==> src/rtl/id_ex_ctrl_stage.sv <==
`default_nettype none
// ============================================================================
// Module      : id_ex_ctrl_stage
// Description : RV32I main control decoder with integrated ALU-control decode.
//               Registers the decoded bundle into the ID/EX pipeline register
//               with stall hold, flush bubble, illegal-opcode detection and a
//               saturating illegal-instruction counter.
// Revision    : 1.0 - initial release
// ============================================================================
module id_ex_ctrl_stage #(
  parameter int unsigned EN_JALR  = 1,
  parameter int unsigned EN_UTYPE = 1,
  parameter int unsigned CNT_W    = 16
) (
  input  logic             clk,
  input  logic             rst,
  input  logic [31:0]      i_instr_d,
  input  logic             i_valid_d,
  input  logic             i_stall_e,
  input  logic             i_flush_e,
  output logic [2:0]       o_imm_src_d,
  output logic             o_reg_write_e,
  output logic [1:0]       o_result_src_e,
  output logic             o_mem_write_e,
  output logic             o_jump_e,
  output logic             o_jalr_e,
  output logic             o_branch_e,
  output logic             o_alu_src_e,
  output logic             o_alu_src_a_pc_e,
  output logic [3:0]       o_alu_ctrl_e,
  output logic             o_valid_e,
  output logic             o_illegal_e,
  output logic [CNT_W-1:0] o_illegal_cnt
);

  localparam logic [6:0] c_op_load  = 7'b0000011;
  localparam logic [6:0] c_op_store = 7'b0100011;
  localparam logic [6:0] c_op_rtype = 7'b0110011;
  localparam logic [6:0] c_op_ialu  = 7'b0010011;
  localparam logic [6:0] c_op_br    = 7'b1100011;
  localparam logic [6:0] c_op_jal   = 7'b1101111;
  localparam logic [6:0] c_op_jalr  = 7'b1100111;
  localparam logic [6:0] c_op_lui   = 7'b0110111;
  localparam logic [6:0] c_op_auipc = 7'b0010111;

  logic [6:0] w_op;
  logic [2:0] w_f3;
  logic       w_f7b5;
  logic       w_unused_bits;

  logic       w_legal;
  logic       w_reg_write;
  logic [2:0] w_imm_src;
  logic       w_alu_src;
  logic [1:0] w_result_src;
  logic       w_mem_write;
  logic       w_branch;
  logic       w_jump;
  logic       w_jalr;
  logic       w_src_a_pc;
  logic [1:0] w_alu_op;
  logic [3:0] w_alu_ctrl;

  logic             r_reg_write;
  logic [1:0]       r_result_src;
  logic             r_mem_write;
  logic             r_jump;
  logic             r_jalr;
  logic             r_branch;
  logic             r_alu_src;
  logic             r_src_a_pc;
  logic [3:0]       r_alu_ctrl;
  logic             r_valid;
  logic             r_illegal;
  logic [CNT_W-1:0] r_illegal_cnt;

  assign w_op          = i_instr_d[6:0];
  assign w_f3          = i_instr_d[14:12];
  assign w_f7b5        = i_instr_d[30];
  assign w_unused_bits = ^{i_instr_d[31], i_instr_d[29:15], i_instr_d[11:7]};

  // Main decode: opcode to control bundle; unknown or disabled opcodes are illegal
  always_comb begin
    w_legal      = 1'b1;
    w_reg_write  = 1'b0;
    w_imm_src    = 3'b000;
    w_alu_src    = 1'b0;
    w_result_src = 2'b00;
    w_mem_write  = 1'b0;
    w_branch     = 1'b0;
    w_jump       = 1'b0;
    w_jalr       = 1'b0;
    w_src_a_pc   = 1'b0;
    w_alu_op     = 2'b00;
    case (w_op)
      c_op_load: begin
        w_reg_write  = 1'b1;
        w_alu_src    = 1'b1;
        w_result_src = 2'b01;
      end
      c_op_store: begin
        w_imm_src   = 3'b001;
        w_alu_src   = 1'b1;
        w_mem_write = 1'b1;
      end
      c_op_rtype: begin
        w_reg_write = 1'b1;
        w_alu_op    = 2'b10;
      end
      c_op_ialu: begin
        w_reg_write = 1'b1;
        w_alu_src   = 1'b1;
        w_alu_op    = 2'b10;
      end
      c_op_br: begin
        w_imm_src = 3'b010;
        w_branch  = 1'b1;
        w_alu_op  = 2'b01;
      end
      c_op_jal: begin
        w_reg_write  = 1'b1;
        w_imm_src    = 3'b011;
        w_result_src = 2'b10;
        w_jump       = 1'b1;
      end
      c_op_jalr: begin
        if (EN_JALR != 0) begin
          w_reg_write  = 1'b1;
          w_alu_src    = 1'b1;
          w_result_src = 2'b10;
          w_jump       = 1'b1;
          w_jalr       = 1'b1;
        end else begin
          w_legal = 1'b0;
        end
      end
      c_op_lui: begin
        if (EN_UTYPE != 0) begin
          w_reg_write  = 1'b1;
          w_imm_src    = 3'b100;
          w_result_src = 2'b11;
        end else begin
          w_legal = 1'b0;
        end
      end
      c_op_auipc: begin
        if (EN_UTYPE != 0) begin
          w_reg_write = 1'b1;
          w_imm_src   = 3'b100;
          w_alu_src   = 1'b1;
          w_src_a_pc  = 1'b1;
        end else begin
          w_legal = 1'b0;
        end
      end
      default: w_legal = 1'b0;
    endcase
  end

  // ALU-control decode from ALUOp, funct3 and funct7 bit 5
  always_comb begin
    w_alu_ctrl = 4'b0000;
    case (w_alu_op)
      2'b01:   w_alu_ctrl = 4'b0001;
      2'b10: begin
        case (w_f3)
          3'b000:  w_alu_ctrl = (w_op == c_op_rtype && w_f7b5) ? 4'b0001 : 4'b0000;
          3'b001:  w_alu_ctrl = 4'b0110;
          3'b010:  w_alu_ctrl = 4'b0101;
          3'b011:  w_alu_ctrl = 4'b1001;
          3'b100:  w_alu_ctrl = 4'b0100;
          3'b101:  w_alu_ctrl = w_f7b5 ? 4'b1000 : 4'b0111;
          3'b110:  w_alu_ctrl = 4'b0011;
          default: w_alu_ctrl = 4'b0010;
        endcase
      end
      default: w_alu_ctrl = 4'b0000;
    endcase
  end

  // ID/EX register: reset > flush > stall > load; illegal valid slots become counted bubbles
  always_ff @(posedge clk or posedge rst) begin
    if (rst) begin
      r_reg_write   <= 1'b0;
      r_result_src  <= 2'b00;
      r_mem_write   <= 1'b0;
      r_jump        <= 1'b0;
      r_jalr        <= 1'b0;
      r_branch      <= 1'b0;
      r_alu_src     <= 1'b0;
      r_src_a_pc    <= 1'b0;
      r_alu_ctrl    <= 4'b0000;
      r_valid       <= 1'b0;
      r_illegal     <= 1'b0;
      r_illegal_cnt <= '0;
    end else if (i_flush_e || !i_stall_e) begin
      r_reg_write  <= 1'b0;
      r_result_src <= 2'b00;
      r_mem_write  <= 1'b0;
      r_jump       <= 1'b0;
      r_jalr       <= 1'b0;
      r_branch     <= 1'b0;
      r_alu_src    <= 1'b0;
      r_src_a_pc   <= 1'b0;
      r_alu_ctrl   <= 4'b0000;
      r_valid      <= 1'b0;
      r_illegal    <= 1'b0;
      if (!i_flush_e && i_valid_d) begin
        if (w_legal) begin
          r_reg_write  <= w_reg_write;
          r_result_src <= w_result_src;
          r_mem_write  <= w_mem_write;
          r_jump       <= w_jump;
          r_jalr       <= w_jalr;
          r_branch     <= w_branch;
          r_alu_src    <= w_alu_src;
          r_src_a_pc   <= w_src_a_pc;
          r_alu_ctrl   <= w_alu_ctrl;
          r_valid      <= 1'b1;
        end else begin
          r_illegal <= 1'b1;
          if (r_illegal_cnt != {CNT_W{1'b1}}) begin
            r_illegal_cnt <= r_illegal_cnt + CNT_W'(1);
          end
        end
      end
    end
  end

  assign o_imm_src_d      = w_legal ? w_imm_src : 3'b000;
  assign o_reg_write_e    = r_reg_write;
  assign o_result_src_e   = r_result_src;
  assign o_mem_write_e    = r_mem_write;
  assign o_jump_e         = r_jump;
  assign o_jalr_e         = r_jalr;
  assign o_branch_e       = r_branch;
  assign o_alu_src_e      = r_alu_src;
  assign o_alu_src_a_pc_e = r_src_a_pc;
  assign o_alu_ctrl_e     = r_alu_ctrl;
  assign o_valid_e        = r_valid;
  assign o_illegal_e      = r_illegal;
  assign o_illegal_cnt    = r_illegal_cnt;

endmodule
`default_nettype wire
==> config.mk <==
export PLATFORM = asap7
export DESIGN_NAME = id_ex_ctrl_stage
export DESIGN_NICKNAME = d
export VERILOG_FILES = /design/src/rtl/id_ex_ctrl_stage.sv
export SDC_FILE = /design/constraint.sdc
export NUM_CORES = 1
export LEC_CHECK = 0
export BUFFER_PORTS_ARGS = -buffer_cell BUFx2_ASAP7_75t_R
export CORE_ASPECT_RATIO = 0.6
export CORE_MARGIN = 1
export CORE_UTILIZATION = 35
export CORNER = BC
export DETAILED_ROUTE_END_ITERATION = 10
export SLEW_MARGIN = 20
export SYNTH_ARGS = -nofsm -noshare
export SYNTH_HDL_FRONTEND = slang
export SYNTH_SLANG_ARGS = --single-unit
==> constraint.sdc <==
# times in ps, capacitances in fF
create_clock -name clk -period 310 [get_ports clk]
set_input_delay 31 -clock clk [delete_from_list [all_inputs] [get_ports clk]]
set_output_delay 31 -clock clk [all_outputs]
set_load 2 [all_outputs]
* Word-level counts from Yosys, hierarchy flattened
Index checks and enable logic that the tools add are counted.
** Cells by class
- Muxes and demuxes :: 38
- Bitwise gates (word level) :: 1
- Equality and inequality tests :: 18
- Add/subtract/negate cells :: 1
- Reduce and logical (&&, ||, !) cells :: 13
** Operators by type and width (number)
- one-hot mux 4 bit (7 select lines) :: 1
- 2-to-1 mux 1 bit :: 27
- equality test 7 x 6 -> 1 bit, second input constant :: 3
- equality test 7 bit, second input constant :: 3
- adder 16 x 1 -> 16 bit, second input constant :: 1
- != test 16 bit, second input constant :: 1
- equality test 7 x 5 -> 1 bit, second input constant :: 2
- 2-to-1 mux 4 bit :: 3
- one-hot mux 3 bit (4 select lines) :: 1
- equality test 3 bit, second input constant :: 3
- OR reduction 9 bit :: 1
- one-hot mux 4 bit (2 select lines) :: 1
- equality test 7 x 2 -> 1 bit, second input constant :: 1
- OR reduction 7 bit :: 1
- equality test 3 x 2 -> 1 bit, second input constant :: 2
- one-hot mux 2 bit (3 select lines) :: 1
- OR reduction 2 bit :: 3
- OR reduction 5 bit :: 1
- 2-to-1 mux 2 bit :: 2
- one-hot mux 2 bit (2 select lines) :: 1
- AND reduction 4 bit :: 1
- equality test 3 x 1 -> 1 bit, second input constant :: 1
- zero test 3 bit :: 1
- 2-to-1 mux 3 bit :: 1
- 6 further kinds :: 8
** Storage, ports and cells
- Flip-flop bits (word level) :: 31
- Output and inout port bits :: 34
- Logic and storage cells :: 83

* Depth between registers and ports, before layout
Gate-level depths: netlist of run 1.
- Word-level depth :: 7
- Gate-level depth with buffers :: 8
- Mapped depth without buffers :: 6

* Worst setup path before layout of run 1
OpenSTA, ideal clock, no wires.
- Path kind :: register to register
- Start point :: register r_illegal_cnt[0] (netlist: o_illegal_cnt[0])
- End point :: register r_illegal_cnt[6] (netlist: o_illegal_cnt[6])
- Library setup time :: 15.3 ps
- Buffers on the path :: 1
- Arrival time :: 209.4 ps
- Slack :: 85.2 ps
- Required time :: 294.7 ps
- Cell stages (with the launch flop) :: 8
- Path through :: DFFASRHQNx1 OR3x1 OR3x1 OR5x1 NOR2x2 BUFx6f OR4x1 XNOR2x1
** Between the ends
- Longest elaborated chain between the ends :: 2
** RTL lines
- start: declaration :: line 75 : logic [CNT_W-1:0] r_illegal_cnt;
- start signal: assignment :: line 223 : r_illegal_cnt <= r_illegal_cnt + CNT_W'(1);
- parallel branches: the longest is 2 deep, another holds adder 16 x 1 -> 16 bit
Several ways; the timed one is not identified.
A chain may end at the register's enable or synchronous reset.

* Worst setup path in the final report of run 1
- Start point :: register r_illegal_cnt[0] (netlist: o_illegal_cnt[0])
- End point :: register r_illegal_cnt[13] (netlist: o_illegal_cnt[13])
The elaborated chain is that of the path after synthesis.

==> results of run 1 <==
-- worst min path at each step --
stage	from	endpoint	slack [ps]	cells after the start
floorplan	o_reg_write_e	o_reg_write_e	37	1
global route	i_instr_d[3]	o_jalr_e	0.6	2
detailed placement	o_reg_write_e	o_reg_write_e	38	1
finish	i_instr_d[3]	o_jalr_e	0.9	2
CTS	i_instr_d[3]	o_jalr_e	0.6	2
global placement	o_reg_write_e	o_reg_write_e	38	1
-- synth_stat cells, drive strengths merged --
cell type | instances | share of area
AO32 | 7 | 0.032
OR3 | 15 | 0.054
OAI22 | 2 | 0.011
AO21 | 10 | 0.034
INV | 46 | 0.078
AND4 | 3 | 0.012
BUF | 4 | 0.017
AOI21 | 1 | 0.0045
AND2 | 2 | 0.0068
OAI21 | 5 | 0.023
NAND2 | 7 | 0.024
OR2 | 3 | 0.010
NAND3 | 1 | 0.0062
TIEHI | 1 | 0.0017
OR5 | 2 | 0.0090
AND3 | 7 | 0.024
AO221 | 1 | 0.0056
NOR2 | 5 | 0.019
DFFASRHQN | 31 | 0.45
AND5 | 1 | 0.0045
OA211 | 6 | 0.027
XNOR2 | 14 | 0.094
OA21 | 2 | 0.0079
OR4 | 11 | 0.043
-- report_power, final --
| group | switching [W] | total [W] | internal [W] | leakage (nW) |
|---|---|---|---|---|
| Clock | 0.0000522 | 0.000124 | 0.0000714 | 0.728 |
| Sequential | 0.00000959 | 0.000127 | 0.000118 | 3.30 |
| Combinational | 0.0000492 | 0.0000870 | 0.0000378 | 12.0 |
| Total | 0.000111 | 0.000338 | 0.000227 | 16.1 |
-- final cells by class --
class | count | share of cell area
tie | 31 | 0.0415
clock buffer | 8 | 0.0286
tap | 48 | 0.0429
sequential | 31 | 0.360
timing repair buffer | 49 | 0.109
multi-input combinational | 105 | 0.356
inverter | 46 | 0.0616
-- cells by family after synthesis --
logic type / synth area share
other cells: 0.00169
xor+xnor: 0.0935
buf+inv: 0.0946
simple gates: 0.212
flops: 0.454
compound gates: 0.144
-- flip-flops by register name, summed over array words and instances (netlist names) --
name / flops
o_alu_ctrl_e: 4
o_alu_src_a_pc_e: 1
o_alu_src_e: 1
o_branch_e: 1
o_illegal_cnt: 16
o_illegal_e: 1
o_jalr_e: 1
o_jump_e: 1
o_mem_write_e: 1
o_reg_write_e: 1
o_result_src_e: 2
o_valid_e: 1
-- layer usage --
layer | share of wire | up-vias | wire length [µm]
M4 | 0.11 | 36 | 58
M3 | 0.42 | 128 | 220
M7 | 0 | - | 0
M1 | - | 744 | -
M2 | 0.42 | 1082 | 223
M5 | 0.044 | 0 | 23
M6 | 0 | 0 | 0
-- placed cells by master, fill, tap and decap left out, types with 10 or more instances in the layout --
master | Yosys | routed
TIEHIx1 | 1 | 31
AO21x1 | 10 | 10
OR4x1 | 11 | 11
INVx1 | 46 | 46
DFFASRHQNx1 | 31 | 31
XNOR2x1 | 12 | 12
BUFx2 | 2 | 50
OR3x1 | 10 | 10
-- worst max-delay path: cells and delay by family (launching register included) --
family | cells | cell delay [ps]
XOR/XNOR | 1 | 21
flip-flops | 1 | 50
AND/OR/NAND/NOR | 5 | 159
-- stage by stage --
stage	instance area, µm²	worst slack, ps	utilization	total power [W]
after floorplan	27.2	85.2	-	0.000190
after global placement	31.7	68.6	0.442	0.000217
after detailed placement	31.7	67.5	0.442	0.000217
after CTS	32.7	65.0	0.455	0.000341
after global routing	32.7	55.7	0.455	0.000350
final	32.7	65.1	0.455	0.000338
==> results.py, run 1 <==
metrics = {
    "synthesis": {
        "ys_types": 28,
        "syn_area_um2": 25.9,
        "synth_cells": 187,
        "yosysSeqAreaShare": 0.454,
        "ys_ff_latch": 31,
        "synth_warnings": 1,
        "syn_area_per_cell_um2": 0.138,
    },
    "routing": {
        "dr_total_vias": 1990,
        "routed_wirelength_um": 526,
        "antenna_left": 0,
        "drt_iter0_drc": 54,
        "drcViolationCount": 0,
        "drt_pass1_iterations": 2,
        "viasPerCell": 6.26,
        "post_drt_wl_per_cell_um": 1.65,
    },
    "sta": {
        "tns_ps": 0,
        "tightest_slew_ps": 199,
        "hold_ws_ps": 0.910,
        "finalClockSkew_ps": 2.45,
        "slew_headroom": 0.379,
        "fmax_mhz": 4080,
        "min_period_ps": 245,
        "rsz0062_at_grt": "false",
        "period_share": 0.790,
        "hold_viol": 0,
        "final_max_slew_viol_count": 0,
        "finalSetupViolCount": 0,
    },
    "die": {
        "rows": 24,
        "start_util": 0.361,
        "die_y_um": 8.66,
        "dieArea_um2": 113,
        "core_um2": 71.7,
        "die_w_um": 13.1,
        "io_pins": 71,
    },
    "worst_setup_path": {
        "crit_required_ps": 338,
        "cp-end-kind": "register",
        "reg2reg_from": "o_illegal_cnt[0]",
        "arrival_ps": 273,
        "slowest_stage": "DFFASRHQNx1",
        "crit_path_end": "o_illegal_cnt[13]",
        "reg2reg_slack_ps": 65,
        "cp_cell_sequence": "OR3x1 -> OR3x1 -> OR5x1 -> NOR2x2 -> OR5x1 -> XNOR2x2",
        "worst-r2r-cell-count": 6,
        "crit_start": "o_illegal_cnt[0]",
        "slowest_delay_ps": 50,
        "startpoint_type": "register",
        "critPathKind": "register to register",
        "r2r-end": "o_illegal_cnt[13]",
        "cp_max_fo": 12,
    },
    "finish": {
        "multi_input_area_um2": 11.6,
        "seqCellArea_um2": 11.8,
        "layout-drive-gt1-share": 0.289,
        "nFillCells": 410,
        "areaGrowthSynthToFinish_pct": 26.2,
        "diodes": 0,
        "fin_nets": 306,
        "fin_cells": 318,
    },
    "global_route": {
        "grt_max_degree": 32,
        "grt-busiest-layer": "M2",
        "use_m4": 0.0292,
        "grt_pass1_vias": 1870,
        "grt_pass1_wl_um": 865,
        "track_usage": 0.0601,
        "grt-ovfl-total": 0,
        "grtUsagem2": 0.152,
        "use_m3": 0.0977,
    },
    "clock_network": {
        "cts_root_buffer": "BUFx4",
        "clk_latency_ps": 41,
        "cts_tree": "built",
        "cts_hold_buffers": 0,
        "cts.clk_slew.worst_paths_ps": 16,
        "clockBufferDepth": 2,
        "post_cts_resized": 0,
        "ctsHtreeMaxLevel": 2,
        "numCtsBuffers": 5,
        "cts.sinks": 31,
        "postCtsSetupBuffers": 0,
    },
    "min_path": {
        "holdCritPathClass": "input port to register",
    },
    "power_and_ir_drop": {
        "power.static_leakage_nw": 16.1,
        "pwr_density_cell_mw_per_mm2": 10300,
        "ir_drop_v": 0.00303,
    },
    "place": {
        "dp.cells": 310,
        "routabilityCongestion": 0.509,
        "port_buffers": 49,
        "dpl.hpwl_um": 404,
    },
    "run_status": {
        "status": "complete, no violations",
    },
    "run": {
        "cap_violations": 0,
    },
}
Power figures use the tool's default switching activity.
==> run 2, diff against run 1 <==
clock period = 210 ps   (was 310 ps; I/O delays follow)
==> results.py, run 2 (synthesis results as in run 1) <==
metrics = {
    "power_and_ir_drop": {
        "power.static_leakage_nw": 18.6,
        "ir_drop_v": 0.00491,
        "p_total_w": 0.000527,
        "pwr_density_cell_mw_per_mm2": 15100,
    },
    "finish": {
        "areaGrowthSynthToFinish_pct": 34.4,
        "fin_nets": 330,
        "final_cell_mix": "BUFx2, INVx1, DFFASRHQNx1, TIEHIx1, BUFx3",
        "utilization": 0.485,
        "layout-drive-gt1-share": 0.345,
        "final_common_cell": "BUFx2",
        "largest_reg_flops": 16,
        "diodes": 0,
    },
    "routing": {
        "routed_wirelength_um": 564,
        "wl_m3_um": 214,
        "drcViolationCount": 0,
        "viasPerCell": 6.09,
        "wirelength_m2_um": 260,
        "drt_pass1_iterations": 3,
        "antenna_left": 0,
        "wl_m4_um": 64,
        "dr_total_vias": 2076,
        "drt_iter0_drc": 56,
        "post_drt_wl_per_cell_um": 1.65,
    },
    "worst_setup_path": {
        "arrival_ps": 247,
        "startpoint_type": "register",
        "cp_max_fo": 3,
        "r2r-end": "o_illegal_cnt[14]",
        "critPathKind": "register to register",
        "reg2reg_slack_ps": -10,
        "crit_required_ps": 237,
        "reg2reg_from": "o_illegal_cnt[8]",
        "cp-end-kind": "register",
        "worst-r2r-cell-count": 7,
    },
    "die": {
        "io_pins": 71,
        "core_um2": 71.7,
        "die_w_um": 13.1,
        "die_y_um": 8.66,
        "start_util": 0.361,
        "dieArea_um2": 113,
        "rows": 24,
    },
    "min_path": {
        "holdCritPathClass": "input port to async pin",
    },
    "global_route": {
        "track_usage": 0.0630,
        "grt-ovfl-total": 0,
        "grt_max_degree": 32,
        "grt_pass1_wl_um": 890,
        "grt_pass1_vias": 1828,
    },
    "sta": {
        "rsz0062_at_grt": "true",
        "tightest_slew_ps": 77.6,
        "hold_viol": 0,
        "slew_headroom": 0.758,
        "period_share": 1.05,
        "finalClockSkew_ps": 2.15,
        "fmax_mhz": 4540,
        "worst_slack_ps": -10.5,
        "finalSetupViolCount": 12,
        "min_period_ps": 220,
        "final_max_slew_viol_count": 0,
    },
    "clock_network": {
        "numCtsBuffers": 5,
        "cts_tree": "built",
        "cts.sinks": 31,
        "cts_root_buffer": "BUFx4",
        "cts.clk_slew.worst_paths_ps": 15,
        "clk_latency_ps": 41,
        "post_cts_resized": 0,
        "ctsHtreeMaxLevel": 2,
        "clockBufferDepth": 2,
    },
    "run": {
        "cap_violations": 0,
    },
    "run_status": {
        "violations": "setup timing",
        "status": "finished, violations left",
    },
    "place": {
        "port_buffers": 49,
        "dpl.hpwl_um": 430,
        "routabilityCongestion": 0.537,
    },
}
==> run 2: changes by cell type in the layout (fill, tap and decap cells not counted), sizes merged <==
cell,delta
BUF,+22
NOR2,+1
==> run 2: worst max-delay path by stage <==
stage	cells past startpoint	slack [ps]	end	start
finish	7	-10	o_illegal_cnt[14]	o_illegal_cnt[8]
detailed placement	6	-9	o_illegal_cnt[1]	o_illegal_cnt[7]
global route	7	-14	o_illegal_cnt[14]	o_illegal_cnt[8]
global placement	6	-9	o_illegal_cnt[1]	o_illegal_cnt[7]
CTS	7	-9	o_illegal_cnt[14]	o_illegal_cnt[8]
floorplan	7	-12	o_illegal_cnt[2]	o_illegal_cnt[0]
==> run 2: per-stage QoR <==
stage	std cells	area, µm²	setup TNS, ps	setup slack (ps)	hold slack, ps
floorplan	217	27.2	-112	-11.9	26.9
global placement	329	33.5	-58.3	-9.36	38.0
detailed placement	329	33.5	-56.0	-9.09	38.2
CTS	340	34.7	-38.8	-8.65	2.62
global route	341	34.8	-118	-14.3	3.51
finish	341	34.8	-57.9	-10.5	2.60
==> run 2: per-layer routing <==
| layer | up-vias | global-route usage | share of wire |
|---|---|---|---|
| M1 | 791 | - | - |
| M2 | 1092 | 0.172 | 0.46 |
| M3 | 157 | 0.0882 | 0.38 |
| M4 | 36 | 0.0328 | 0.11 |
| M5 | 0 | 0.0234 | 0.044 |
| M6 | 0 | 0 | 0 |
| M7 | - | 0 | 0 |
==> run 2: power breakdown <==
group          switching [W]  internal (W)  leakage (nW)
clock network      0.0000772      0.000110         0.761
logic              0.0000789     0.0000746          14.6
registers          0.0000121      0.000174          3.30
==> run 2: cell type report <==
class                   count  area (µm²)
fillers                   396        36.9
flip-flops and latches     31        11.8
multi-input cells         106        11.7
repair buffers             72        5.61
inverters                  46        2.01
well taps                  48        1.40
tie cells                  31        1.36
clock buffers               7       0.919
==> run 2: critical path, stage by stage (launching register included) <==
cell and delay, ps:
DFFASRHQNx1 45, OR4x1 31, OR4x1 27, OR5x1 40
BUFx3 20, OR2x2 18, AND4x1 15, XNOR2x1 9
==> run 2: repair_timing <==
| item | in CTS | in global routing |
|---|---|---|
| endpoints found under the hold margin | 2 | 0 |
| setup buffers | 1 | 1 |
| hold buffers | 2 | 0 |
| pin swaps | 9 | 5 |
| cloned | 1 | 0 |
| setup endpoints to repair | 15 | 15 |
==> run 3, diff against run 2 <==
CORE_ASPECT_RATIO = 0.5   (was 0.6)
==> results.py, run 3 (synthesis results as in run 1) <==
metrics = {
    "run_status": {
        "status": "finished, violations left",
        "violations": "setup timing",
    },
    "die": {
        "io_pins": 71,
        "rows": 22,
        "dieArea_um2": 114,
        "die_w_um": 14.2,
        "start_util": 0.360,
        "core_um2": 71.9,
        "die_y_um": 8.08,
    },
    "sta": {
        "slew_headroom": 0.788,
        "min_period_ps": 217,
        "tightest_slew_ps": 67.7,
        "worst_slack_ps": -7.15,
        "period_share": 1.03,
        "finalSetupViolCount": 11,
        "finalClockSkew_ps": 2.00,
        "hold_ws_ps": 2.15,
        "final_max_slew_viol_count": 0,
        "tns_ps": -55.7,
        "hold_viol": 0,
        "fmax_mhz": 4610,
        "rsz0062_at_grt": "true",
    },
    "global_route": {
        "grt_pass1_vias": 2010,
        "grt-ovfl-total": 0,
        "grt_pass1_wl_um": 914,
        "track_usage": 0.0610,
        "grt_max_degree": 32,
    },
    "clock_network": {
        "cts_root_buffer": "BUFx4",
        "cts_tree": "built",
        "cts.clk_slew.worst_paths_ps": 14,
        "numCtsBuffers": 5,
        "post_cts_resized": 0,
        "cts.sinks": 31,
        "ctsHtreeMaxLevel": 2,
        "clk_latency_ps": 40,
        "clockBufferDepth": 2,
    },
    "place": {
        "port_buffers": 49,
        "dpl.hpwl_um": 413,
        "routabilityCongestion": 0.499,
    },
    "routing": {
        "drcViolationCount": 0,
        "drt_iter0_drc": 33,
        "drt_pass1_iterations": 3,
        "post_drt_wl_per_cell_um": 1.63,
        "routed_wirelength_um": 543,
        "wl_m4_um": 40,
        "wl_m3_um": 262,
        "antenna_left": 0,
        "viasPerCell": 6.11,
        "wirelength_m2_um": 213,
        "dr_total_vias": 2034,
    },
    "finish": {
        "nFillCells": 386,
        "largest_reg_flops": 16,
        "diodes": 0,
        "final_common_cell": "BUFx2",
        "multi_input_area_um2": 11.7,
        "final_cell_mix": "BUFx2, INVx1, DFFASRHQNx1, TIEHIx1, BUFx3",
        "areaGrowthSynthToFinish_pct": 32.2,
        "layout-drive-gt1-share": 0.336,
        "fin_nets": 325,
        "seqCellArea_um2": 11.8,
        "utilization": 0.476,
    },
    "worst_setup_path": {
        "reg2reg_from": "o_illegal_cnt[2]",
        "cp_num_buf_inv": 0,
        "reg2reg_slack_ps": -7,
        "cp-end-kind": "register",
        "r2r-end": "o_illegal_cnt[6]",
        "crit_family": "simple AND/OR/NAND/NOR gates",
        "worst-r2r-cell-count": 6,
        "crit_start": "o_illegal_cnt[2]",
        "crit_required_ps": 236,
        "cp_max_fo": 6,
        "cp_cell_sequence": "OR3x1 -> OR3x2 -> OR5x1 -> NOR2x1 -> OR4x1 -> XNOR2x1",
        "arrival_ps": 244,
        "startpoint_type": "register",
        "critPathKind": "register to register",
        "slowest_delay_ps": 47,
        "slowest_stage": "OR5x1",
    },
    "power_and_ir_drop": {
        "p_total_w": 0.000510,
        "ir_drop_v": 0.00464,
        "pwr_density_cell_mw_per_mm2": 14900,
        "power.static_leakage_nw": 18.0,
    },
    "run": {
        "cap_violations": 0,
    },
    "min_path": {
        "holdCritPathClass": "input port to register",
        "min_path_cells": 3,
        "min_to": "o_jalr_e",
        "hp-start": "i_instr_d[3]",
    },
}
-- run 3: worst max path at each step --
| stage | slack, ps | cells after the start | endpoint |
|---|---|---|---|
| 2_1_floorplan | -12 | 7 | o_illegal_cnt[2] |
| 3_3_place_gp | -19 | 6 | o_illegal_cnt[13] |
| 3_5_place_dp | -21 | 6 | o_illegal_cnt[13] |
| 4_1_cts | -7 | 6 | o_illegal_cnt[13] |
| 5_1_grt | -13 | 6 | o_illegal_cnt[10] |
| 6_report | -7 | 6 | o_illegal_cnt[6] |
-- run 3: routing by layer --
metal / share of wire / track usage / vias up
M2: 0.39 / 0.136 / 1115
M7: 0 / 0 / -
M4: 0.074 / 0.0241 / 36
M6: 0 / 0 / 0
M1: - / - / 779
M3: 0.48 / 0.119 / 104
M5: 0.046 / 0.0196 / 0
-- run 3: area by class of cell --
| type | count | share of cell area |
|---|---|---|
| tap | 44 | 0.0375 |
| tie | 31 | 0.0396 |
| timing repair buffer | 67 | 0.152 |
| sequential | 31 | 0.343 |
| multi-input combinational | 106 | 0.343 |
| clock buffer | 8 | 0.0260 |
| inverter | 46 | 0.0588 |
-- run 3: through the flow --
step	instances	area, µm²	setup slack (ps)
3_5_place_dp	318	32.7	-20.7
6_report	333	34.2	-7.15
2_1_floorplan	217	27.2	-11.9
4_1_cts	332	34.1	-6.90
5_1_grt	333	34.2	-13.4
3_3_place_gp	318	32.7	-18.9
-- run 3: repair_timing --
item / 4_1_cts / 5_1_grt
setup endpoints to repair: 15 / 15
pin swaps: 11 / 4
cloned: 1 / 0
hold buffers: 0 / 1
hold endpoints to repair: 0 / 1
setup buffers: 5 / 0
-- run 3: power breakdown --
group	internal [W]	switching (W)	total, W
logic	0.0000704	0.0000779	0.000148
clock network	0.000101	0.0000762	0.000177
registers	0.000174	0.0000115	0.000185
-- run 3: worst register-to-register path, stage delays in order, from the launching register on --
cell and delay [ps]:
DFFASRHQNx1 43, OR3x1 27, OR3x2 26, OR5x1 47
NOR2x1 25, OR4x1 19, XNOR2x1 16
